File: src/rtl/wide_add_seq.sv
// wide_add_seq: (32*WORDS)-bit add sequenced one 32-bit word per clock, LSW first, through one shared CLA.
// Define WIDE_ADD_SEQ_SUB_EN to add the `sub` port (a - b via inverted b words and carry-in of 1).

module wide_add_seq_cla32 (
    input  logic [31:0] x,
    input  logic [31:0] y,
    input  logic        ci,
    output logic [31:0] s,
    output logic        co
);
    logic [31:0] p;
    logic [31:0] g;
    logic [7:0]  grp_g;
    logic [7:0]  grp_p;
    logic [32:0] c;

    assign p = x ^ y;
    assign g = x & y;

    // Two-level lookahead: 4-bit groups produce G/P, group carries feed the in-group carries.
    // NOTE: every variable written in this block gets a default first, so no latch can be inferred.
    always_comb begin
        grp_g = '0;
        grp_p = '0;
        c     = '0;
        for (int k = 0; k < 8; k++) begin
            grp_g[k] = g[4*k+3]
                     | (p[4*k+3] & g[4*k+2])
                     | (p[4*k+3] & p[4*k+2] & g[4*k+1])
                     | (p[4*k+3] & p[4*k+2] & p[4*k+1] & g[4*k]);
            grp_p[k] = &p[4*k +: 4];
        end
        c[0] = ci;
        for (int k = 0; k < 8; k++) begin
            c[4*k+4] = grp_g[k] | (grp_p[k] & c[4*k]);
        end
        for (int k = 0; k < 8; k++) begin
            c[4*k+1] = g[4*k] | (p[4*k] & c[4*k]);
            c[4*k+2] = g[4*k+1]
                     | (p[4*k+1] & g[4*k])
                     | (p[4*k+1] & p[4*k] & c[4*k]);
            c[4*k+3] = g[4*k+2]
                     | (p[4*k+2] & g[4*k+1])
                     | (p[4*k+2] & p[4*k+1] & g[4*k])
                     | (p[4*k+2] & p[4*k+1] & p[4*k] & c[4*k]);
        end
    end

    assign s  = p ^ c[31:0];
    assign co = c[32];
endmodule

module wide_add_seq #(
    parameter int WORDS = 4
) (
    input  logic                  clk,
    input  logic                  rst_n,
    input  logic                  start,
`ifdef WIDE_ADD_SEQ_SUB_EN
    input  logic                  sub,
`endif
    input  logic [32*WORDS-1:0]   a,
    input  logic [32*WORDS-1:0]   b,
    input  logic                  cin,
    output logic                  busy,
    output logic                  done,
    output logic [32*WORDS-1:0]   sum,
    output logic                  cout
);
    localparam int IDX_W = $clog2(WORDS);
    localparam logic [IDX_W-1:0] LAST_IDX = IDX_W'(WORDS - 1);

    typedef enum logic [1:0] {
        S_IDLE = 2'd0,
        S_RUN  = 2'd1,
        S_DONE = 2'd2
    } state_t;

    state_t state_q;
    state_t state_d;

    logic [WORDS-1:0][31:0] a_r;
    logic [WORDS-1:0][31:0] b_r;
    logic [WORDS-1:0][31:0] sum_r;
    logic [IDX_W-1:0]       idx_q;
    logic                   carry_r;
    logic                   cout_q;
    logic                   busy_q;
    logic                   done_q;

    logic                   accept;
    logic                   last_word;
    logic                   init_carry;
    logic [31:0]            a_word;
    logic [31:0]            b_word;
    logic [31:0]            cla_s;
    logic                   cla_co;

    assign last_word = (idx_q == LAST_IDX);
    assign a_word    = a_r[idx_q];

`ifdef WIDE_ADD_SEQ_SUB_EN
    logic sub_r;

    // Subtraction is a + ~b + 1, so sub overrides cin with a forced carry-in.
    assign b_word     = sub_r ? ~b_r[idx_q] : b_r[idx_q];
    assign init_carry = sub ? 1'b1 : cin;

    always_ff @(posedge clk or negedge rst_n) begin
        if (!rst_n) begin
            sub_r <= 1'b0;
        end else if (accept) begin
            sub_r <= sub;
        end
    end
`else
    assign b_word     = b_r[idx_q];
    assign init_carry = cin;
`endif

    wide_add_seq_cla32 u_cla (
        .x  (a_word),
        .y  (b_word),
        .ci (carry_r),
        .s  (cla_s),
        .co (cla_co)
    );

    always_comb begin
        state_d = state_q;
        accept  = 1'b0;
        unique case (state_q)
            S_IDLE: begin
                if (start) begin
                    state_d = S_RUN;
                    accept  = 1'b1;
                end
            end
            S_RUN: begin
                if (last_word) begin
                    state_d = S_DONE;
                end
            end
            S_DONE: begin
                if (start) begin
                    state_d = S_RUN;
                    accept  = 1'b1;
                end else begin
                    state_d = S_IDLE;
                end
            end
            default: state_d = S_IDLE;
        endcase
    end

    // NOTE: sequential state uses non-blocking assignments so every flop samples pre-edge values.
    always_ff @(posedge clk or negedge rst_n) begin
        if (!rst_n) begin
            state_q <= S_IDLE;
        end else begin
            state_q <= state_d;
        end
    end

    // NOTE: the operand and sum word arrays are flops, not RAM, and are cleared by reset like any other state.
    always_ff @(posedge clk or negedge rst_n) begin
        if (!rst_n) begin
            a_r     <= '0;
            b_r     <= '0;
            sum_r   <= '0;
            idx_q   <= '0;
            carry_r <= 1'b0;
            cout_q  <= 1'b0;
            busy_q  <= 1'b0;
            done_q  <= 1'b0;
        end else begin
            busy_q <= (state_d == S_RUN);
            done_q <= (state_d == S_DONE);
            if (accept) begin
                a_r     <= a;
                b_r     <= b;
                carry_r <= init_carry;
                idx_q   <= '0;
            end else if (state_q == S_RUN) begin
                sum_r[idx_q] <= cla_s;
                carry_r      <= cla_co;
                if (last_word) begin
                    cout_q <= cla_co;
                end else begin
                    idx_q <= idx_q + 1'b1;
                end
            end
        end
    end

    assign busy = busy_q;
    assign done = done_q;
    assign sum  = sum_r;
    assign cout = cout_q;
endmodule

File: config.mk
export PLATFORM = ihp-sg13g2
export DESIGN_NAME = wide_add_seq
export DESIGN_NICKNAME = d
export VERILOG_FILES = /design/src/rtl/wide_add_seq.sv
export SDC_FILE = /design/constraint.sdc
export NUM_CORES = 1
export LEC_CHECK = 0
export BUFFER_PORTS_ARGS = -buffer_cell sg13g2_buf_2
export CAP_MARGIN = 20
export CORE_MARGIN = 17
export CORE_UTILIZATION = 45
export DETAILED_ROUTE_END_ITERATION = 16
export GPL_TIMING_DRIVEN = 1
export PLACE_DENSITY = 0.69
export SYNTH_ARGS = -nofsm -noshare
export SYNTH_HDL_FRONTEND = slang
export SYNTH_SLANG_ARGS = --single-unit
File: constraint.sdc
create_clock -name clk -period 5.7 [get_ports clk]
set_input_delay 0 -clock clk [delete_from_list [all_inputs] [get_ports clk]]
set_output_delay 0 -clock clk [all_outputs]
set_load 0.02 [all_outputs]
File: ihp-sg13g2_excerpts/config.mk
# From ihp-sg13g2/config.mk (excerpt)
# A value set with ?= is a default, which the design's own settings replace.
export DONT_USE_CELLS += \
sg13g2_lgcp_1 \
sg13g2_sighold \
sg13g2_slgcp_1 \
sg13g2_dfrbp_2
export CORE_MARGIN ?= 17.5
export PLACE_DENSITY ?= 0.65
export MIN_ROUTING_LAYER    ?= Metal2
export MAX_ROUTING_LAYER    ?= Metal5
File: ihp-sg13g2_excerpts/tech.lef
# From ihp-sg13g2/lef/sg13g2_tech.lef (excerpt)
LAYER Metal2
  TYPE ROUTING ;
  DIRECTION VERTICAL ;
  PITCH 0.48 ;
  WIDTH 0.20 ;
END Metal2
LAYER Metal3
  TYPE ROUTING ;
  DIRECTION HORIZONTAL ;
  PITCH 0.42 ;
  WIDTH 0.20 ;
END Metal3
LAYER Metal4
  TYPE ROUTING ;
  DIRECTION VERTICAL ;
  PITCH 0.48 ;
  WIDTH 0.20 ;
END Metal4
LAYER Metal5
  TYPE ROUTING ;
  DIRECTION HORIZONTAL ;
  PITCH 0.42 ;
  WIDTH 0.20 ;
END Metal5
# From ihp-sg13g2/lef/sg13g2_stdcell.lef (excerpt)
SITE CoreSite
  CLASS CORE ;
  SIZE 0.48 BY 3.78 ;
END CoreSite
File: ihp-sg13g2_excerpts/setRC.tcl
# From ihp-sg13g2/setRC.tcl (excerpt)
# kohm/um and pF/um, for estimates until the routed wires are extracted.
set_layer_rc -layer Metal2 -resistance 2.53519E-03 -capacitance 1.69121E-04
set_layer_rc -layer Metal3 -resistance 1.54329E-03 -capacitance 1.82832E-04
set_layer_rc -layer Metal4 -resistance 6.31424E-04 -capacitance 1.66454E-04
set_layer_rc -layer Metal5 -resistance 6.84051E-04 -capacitance 8.57431E-05
set_wire_rc -signal -resistance 2.07259E-03 -capacitance 1.73072E-04
set_wire_rc -clock -resistance 2.48603E-03 -capacitance 1.44812E-04
File: ihp-sg13g2_excerpts/cells.lib
/* Excerpt of the cell library that the flow read, with its values unchanged. Cells: for some kinds
   of gate, the type with the most total area after synthesis. It also covers part of the worst
   setup path after synthesis. Some of that path's arcs have their delay table, in full. The other
   tables are samples, cut to their first index points. Other cells, attributes and tables are
   omitted. */
/* ihp-sg13g2/lib/sg13g2_stdcell_typ_1p20V_25C.lib */
library (sg13g2_stdcell_typ_1p20V_25C) {
  delay_model : table_lookup;
  capacitive_load_unit (1,pf);
  leakage_power_unit : "1pW";
  time_unit : "1ns";
  voltage_unit : "1V";
  nom_temperature : 25;
  nom_voltage : 1.2;
  operating_conditions (sg13g2_stdcell_typ_1p20V_25C) {
    process : 1;
    temperature : 25;
    voltage : 1.2;
  }
  power_lut_template (POWER_7x7ds1) {
    variable_1 : input_transition_time;
    variable_2 : total_output_net_capacitance;
  }
  lu_table_template (TIMING_DELAY_7x7ds1) {
    variable_1 : input_net_transition;
    variable_2 : total_output_net_capacitance;
  }
  power_lut_template (passive_POWER_7x1ds1) {
    variable_1 : input_transition_time;
  }
  cell (sg13g2_buf_4) {
    area : 14.5152;
    pin (X) {
      direction : "output";
      function : "A";
      timing () {
        related_pin : "A";
        timing_sense : positive_unate;
        timing_type : combinational;
        cell_fall (TIMING_DELAY_7x7ds1) {
          index_1 ("0.0186, 0.0966, 0.174, 0.3294, 0.6408, 1.263, 2.5074");
          index_2 ("0.001, 0.0936, 0.156, 0.2592, 0.432, 0.72, 1.2");
          values ( \
            "0.0624446, 0.126646, 0.162059, 0.219971, 0.3164, 0.47678, 0.744084", \
            "0.0998451, 0.165055, 0.200625, 0.258456, 0.354944, 0.515315, 0.782426", \
            "0.124525, 0.191821, 0.227359, 0.285247, 0.381483, 0.541902, 0.809068", \
            "0.159644, 0.231784, 0.267445, 0.325087, 0.421314, 0.581694, 0.848629", \
            "0.206049, 0.287523, 0.324136, 0.381138, 0.476863, 0.636349, 0.903047", \
            "0.260422, 0.356317, 0.393672, 0.451581, 0.546171, 0.704788, 0.970741", \
            "0.316414, 0.433542, 0.476436, 0.536923, 0.632485, 0.792146, 1.05667" \
          );
        }
      }
    }
    pin (A) {
      direction : "input";
      capacitance : 0.00370215;
    }
  }
  cell (sg13g2_dfrbpq_1) {
    area : 48.9888;
    cell_leakage_power : 510.516;
    pin (Q) {
      direction : "output";
      function : "IQ";
    }
    pin (CLK) {
      direction : "input";
      capacitance : 0.00276968;
      internal_power () {
        rise_power (passive_POWER_7x1ds1) {
          index_1 ("0.0186, 0.0966, 0.174");
          values ( \
            "0.0110468, 0.0106605, 0.0106869" \
          );
        }
      }
    }
    pin (D) {
      direction : "input";
      capacitance : 0.00141962;
    }
    pin (RESET_B) {
      direction : "input";
      capacitance : 0.00508666;
    }
    ff (IQ,IQN) {
      clear : "RESET_B'";
      clocked_on : "CLK";
      next_state : "D";
    }
  }
  cell (sg13g2_mux2_1) {
    area : 18.144;
    cell_leakage_power : 246.339;
    pin (X) {
      direction : "output";
      function : "(!S*A0)+(S*A1)";
      internal_power () {
        related_pin : "S";
        rise_power (POWER_7x7ds1) {
          index_1 ("0.0186, 0.0966");
          index_2 ("0.001, 0.0234, 0.039");
          values ( \
            "0.00907677, 0.00945737, 0.00948487", \
            "0.00898543, 0.00934673, 0.00940513" \
          );
        }
      }
    }
    pin (A0) {
      direction : "input";
      capacitance : 0.00278055;
    }
    pin (A1) {
      direction : "input";
      capacitance : 0.00288461;
    }
    pin (S) {
      direction : "input";
      capacitance : 0.00505031;
    }
  }
  cell (sg13g2_nand2_1) {
    area : 7.2576;
    cell_leakage_power : 81.2456;
    pin (Y) {
      direction : "output";
      function : "!(A*B)";
    }
    pin (A) {
      direction : "input";
      capacitance : 0.00288593;
    }
    pin (B) {
      direction : "input";
      capacitance : 0.00297812;
    }
  }
  cell (sg13g2_nand3_1) {
    area : 9.072;
    pin (Y) {
      direction : "output";
      function : "!(A*B*C)";
      timing () {
        related_pin : "B";
        timing_sense : negative_unate;
        timing_type : combinational;
        cell_fall (TIMING_DELAY_7x7ds1) {
          index_1 ("0.0186, 0.0966, 0.174, 0.3294, 0.6408, 1.263, 2.5074");
          index_2 ("0.001, 0.0234, 0.039, 0.0648, 0.108, 0.18, 0.3");
          values ( \
            "0.0533148, 0.188643, 0.281644, 0.435409, 0.692412, 1.12095, 1.83511", \
            "0.0793009, 0.223065, 0.316535, 0.470481, 0.727995, 1.15692, 1.87092", \
            "0.0964369, 0.254611, 0.349713, 0.504202, 0.761771, 1.19054, 1.9057", \
            "0.119542, 0.308527, 0.411013, 0.569884, 0.82877, 1.25777, 1.97299", \
            "0.151558, 0.395689, 0.514605, 0.689952, 0.960926, 1.39386, 2.10871", \
            "0.19783, 0.52577, 0.675432, 0.886294, 1.19177, 1.65365, 2.38264", \
            "0.268195, 0.709684, 0.911292, 1.18024, 1.55747, 2.09096, 2.88425" \
          );
        }
      }
    }
    pin (A) {
      direction : "input";
      capacitance : 0.00287977;
    }
    pin (B) {
      direction : "input";
      capacitance : 0.00300949;
    }
    pin (C) {
      direction : "input";
      capacitance : 0.00297917;
    }
  }
  cell (sg13g2_nor3_2) {
    area : 16.3296;
    pin (Y) {
      direction : "output";
      function : "!(A+B+C)";
      timing () {
        related_pin : "B";
        timing_sense : negative_unate;
        timing_type : combinational;
        cell_rise (TIMING_DELAY_7x7ds1) {
          index_1 ("0.0186, 0.0966, 0.174, 0.3294, 0.6408, 1.263, 2.5074");
          index_2 ("0.001, 0.0468, 0.078, 0.1296, 0.216, 0.36, 0.6");
          values ( \
            "0.0646975, 0.269395, 0.406645, 0.633352, 1.01275, 1.64505, 2.69874", \
            "0.0892436, 0.298488, 0.43628, 0.663492, 1.04352, 1.67575, 2.72967", \
            "0.103805, 0.324675, 0.46273, 0.689967, 1.07028, 1.70316, 2.75697", \
            "0.121817, 0.374676, 0.516109, 0.744561, 1.12484, 1.75806, 2.81241", \
            "0.144463, 0.459076, 0.61494, 0.853322, 1.23753, 1.87139, 2.92623", \
            "0.178861, 0.584793, 0.771326, 1.04058, 1.44919, 2.09473, 3.1501", \
            "0.233236, 0.762208, 1.00207, 1.33103, 1.8054, 2.50736, 3.5984" \
          );
        }
      }
    }
    pin (A) {
      direction : "input";
      capacitance : 0.00575969;
    }
    pin (B) {
      direction : "input";
      capacitance : 0.0057518;
    }
    pin (C) {
      direction : "input";
      capacitance : 0.00557185;
    }
  }
  cell (sg13g2_o21ai_1) {
    area : 9.072;
    cell_leakage_power : 126.64;
    pin (Y) {
      direction : "output";
      function : "!((A1+A2)*B1)";
    }
    pin (A1) {
      direction : "input";
      capacitance : 0.00337155;
    }
    pin (A2) {
      direction : "input";
      capacitance : 0.0033406;
    }
    pin (B1) {
      direction : "input";
      capacitance : 0.00320963;
    }
  }
}
==> Cells and area after synthesis, for the excerpt's cell types <==
{ "synth_cell_usage": {"columns": ["cell_type", "count", "total_area_um2"], "rows": [
  ["dfrbpq_1", 390, 19105.6],
  ["mux2_1", 264, 4790.0],
  ["o21ai_1", 148, 1342.7],
  ["nand2_1", 152, 1103.2],
  ["nand3_1", 14, 127.0],
  ["buf_4", 4, 58.1],
  ["nor3_2", 3, 49.0],
  ["types not in the excerpt (23)", 353, 5435.6],
  ["all cells", 1328, 32011.2]
]} }

==> Slew, load and delay along the worst setup path after synthesis <==
No wires, ideal clock.
{ "synth_launch": {"path_type": "register to register", "launch_clk_at_ns": 0.0000} }
{ "synth_path_arcs": {"columns": ["cell_type", "arc", "edge_in_out", "input_slew_ns", "output_load_pF", "cell_delay_ns"], "rows": [
  ["dfrbpq_1", "CLK -> Q", "rise -> rise", 0.0000, 0.0173, 0.1948],
  ["buf_16", "A -> X", "rise -> rise", 0.0798, 0.0567, 0.0967],
  ["buf_16", "A -> X", "rise -> rise", 0.0306, 0.1027, 0.0820],
  ["buf_16", "A -> X", "rise -> rise", 0.0396, 0.0983, 0.0855],
  ["mux4_1", "S0 -> X", "rise -> fall", 0.0389, 0.0169, 0.2625],
  ["xnor2_1", "B -> Y", "fall -> fall", 0.0809, 0.0113, 0.1405],
  ["nor3_2", "B -> Y", "fall -> rise", 0.0888, 0.0062, 0.1105],
  ["nand2_1", "B -> Y", "rise -> fall", 0.0815, 0.0028, 0.0631],
  ["a221oi_1", "C1 -> Y", "fall -> rise", 0.0464, 0.0124, 0.1564],
  ["a21oi_2", "A2 -> Y", "rise -> fall", 0.2219, 0.0094, 0.1180],
  ["o21ai_1", "A1 -> Y", "fall -> rise", 0.0774, 0.0031, 0.1034],
  ["nand3_1", "B -> Y", "rise -> fall", 0.0742, 0.0036, 0.0879],
  ["buf_4", "A -> X", "fall -> fall", 0.0632, 0.0145, 0.0932],
  ["nand3_1", "A -> Y", "fall -> rise", 0.0277, 0.0093, 0.0529],
  ["nand3_1", "B -> Y", "rise -> fall", 0.0631, 0.0146, 0.1529],
  ["o21ai_1", "A1 -> Y", "fall -> rise", 0.1458, 0.0056, 0.1417],
  ["xnor2_1", "A -> Y", "rise -> rise", 0.1025, 0.0140, 0.1633],
  ["o21ai_1", "A1 -> Y", "rise -> fall", 0.1494, 0.0014, 0.0867]
]} }
{ "synth_capture": {"arrival_ns": 2.1921, "required_time_ns": 5.5736, "setup_slack_ns": 3.3815} }

==> flow_summary.ini <==
[route]
wl_per_cell_microns = 36.87
ant_nets = 0
drt_iter0_drc = 765
avgViaCountPerCell = 6.273
route.detailed.drc = 0
first_pass_iters = 4
routed_wl_microns = 78500
via_count = 13360

[clock_tree]
clock_latency_ns = 0.35
cts_root_buf = buf_8
h-tree-depth = 3
cts_tree = built
cts_setup_buffers = 0
clk_pin_slew_worst_paths_ns = 0.03
cts_made_buffers = 58
cts.sinks = 390
cts_max_path_buffers = 3

[worst_setup_path]
crit_type = flip-flop to flip-flop
arrival_ns = 3.79
cp_max_fo = 8
crit_path_end_kind = flip-flop
cp.required_ns = 5.92
worst_setup_path_start_kind = flip-flop
reg2regPathDepth = 15

[sta]
min_period_ns = 3.574
drv_slew = 0
setup_viol = 0
fmax_mhz = 279.8
rsz0062_at_grt = no
slew_headroom_pct = 80.21
drv_fanout = 0
skew_ns = 0.01303
setup_tns_ns = 0
min_period_over_period_pct = 62.70
worst_pin_slew_ns = 0.4961
hold_viol = 0

[global_routing]
antenna_found_initial = 0
grt_pass1_wl_microns = 113200
use_metal3_pct = 17.63
globalRouteTotalUtil_pct = 10.96
grt.metal2_usage_pct = 26.32
metal4_usage_pct = 0.8077
top_usage_layer = Metal2
overflow = 0
grt_max_degree = 9
first_global_vias = 14470

[logic_synthesis]
synth.top_cell.area_share_pct = 59.68
yosysSeqAreaShare_pct = 59.68
synthFlopType = dfrbpq_1
synth_fp_nets = 1588
yosysWarningCount = 1
synth_seq_cells = 390
synth_area_leader_cell = dfrbpq_1
avgSynthCellArea_sq_um = 24.11
synth_area_sq_um = 32010
ys_types = 30
syn_inst = 1328
synth.top_cells.by_area = dfrbpq_1 60%, mux2_1 15%, mux4_1 7.6%, o21ai_1 4.2%, nand2_1 3.4%

[die]
core_area_sq_um = 70490
num_rows = 70
start_util_pct = 45.41
dieArea_sq_um = 90430
die_height_microns = 300.7
die_w_microns = 300.7
pin_count = 391
taps = 0

[worst_hold_path]
hold_path.class = input port to flip-flop
worst_hold_path.num_cells = 3

[place]
dp_hpwl_microns = 56960
port_buffers = 390
place_congestion = 0.5609

[run_status]
outcome = finished, final reports clean

[finish]
layout-drive-gt1-share_pct = 21.70
syn_to_final_growth_pct = 34.06
n_antenna_cell = 0
nNetsFinal = 2383

[flow_run]
drv_cap = 0
-- area by class of cell --
| cell class | count | area [sq um] |
|---|---|---|
| sequential | 390 | 19110 |
| fill | 3186 | 27570 |
| inverter | 21 | 114.3 |
| timing repair buffer | 814 | 8956 |
| clock inverter | 1 | 7.258 |
| clock buffer | 65 | 2752 |
| multi-input combinational | 838 | 11980 |
-- layer usage --
layer   vias to the layer above  wire length, microns
Metal2                     6358                 40640
Metal4                        0                  3006
Metal5                        -                     0
Metal3                      292                 34850
Metal1                     6705                     -
-- cell usage in the layout (no fill, tap or decap), drive strengths merged --
cell type and n:
buf 621, dfrbpq 390, mux2 264, dlygate4sd3 258, nand2 152, o21ai 148
mux4 64, xnor2 48, nor2 43, a21oi 23, inv 22, xor2 16
nand3 14, nor3 14, and2 9, a22oi 8, a21o 8, or2 5
nand4 5, nand2b 4, nor4 4, nor2b 3, a221oi 3, and3 3
-- worst paths after layout --
path / to / slack, ns / start
worst max-delay path: sum[93] / 2.13 / idx_q[1]
worst min-delay path: b_r[24] / 0.05 / start
worst max register to register: sum[93] / 2.13 / idx_q[1]
worst min register to register: sum[79] / 0.28 / sum[79]
max in group asynchronous: a_r[80] / 4.01 / rst_n
min in group asynchronous: sum[126] / 0.25 / rst_n
-- cells by family (layout without fill, tap and decap cells) --
group,Yosys count,count (layout),share of synthesized area (%)
xor+xnor,64,64,2.902
flops,390,390,59.68
buf+inv,100,901,2.891
mux,328,328,22.58
simple gates,256,256,6.337
compound gates,190,190,5.605
-- state kept, by name, indices dropped and copies added (netlist names) --
| name | flops |
|---|---|
| done | 1 |
| state_q | 1 |
| carry_r | 1 |
| cout | 1 |
| idx_q | 2 |
| sum | 128 |
| b_r | 128 |
| a_r | 128 |
-- worst max-delay path: stages, from the launching register on --
cell	delay, ns
dfrbpq_1	0.35
buf_1	0.37
buf_1	0.34
mux4_1	0.35
xnor2_1	0.16
nor3_2	0.12
nand2_1	0.07
a221oi_1	0.26
a21oi_2	0.15
o21ai_1	0.12
nand3_1	0.32
nand3_1	0.15
nand3_1	0.21
o21ai_1	0.17
xnor2_1	0.20
o21ai_1	0.10
-- stage by stage --
stage | hold WS [ns] | setup slack (ns) | cell area (sq um) | std cells | utilization (%)
final | 0.04631 | 2.126 | 42920 | 2129 | 60.88
after global routing | 0.03439 | 1.802 | 42920 | 2129 | 60.88
after CTS | 0.02815 | 2.087 | 42920 | 2129 | 60.88
after detailed placement | 0.1892 | 2.098 | 35940 | 1805 | 50.99
after global placement | 0.1877 | 2.204 | 35940 | 1805 | 50.99
after floorplan | 0.09701 | 3.381 | 32010 | 1328 | -
-- cell usage after synthesis, drive strengths merged, types with 9 or more instances --
master and instances:
a21oi 23, and2 9, buf 79, dfrbpq 390
inv 21, mux2 264, mux4 64, nand2 152
nand3 14, nor2 43, nor3 14, o21ai 148
xnor2 48, xor2 16
-- timing repair --
item | 4_1_cts | 5_1_grt
endpoints found under the setup margin | 0 | 0
gates resized for setup | 0 | 0
hold endpoints to repair | 260 | 0
hold buffers | 258 | 0
Power is not shown: default switching activity piles up to over one toggle a cycle in this logic, so the estimate is an artifact.
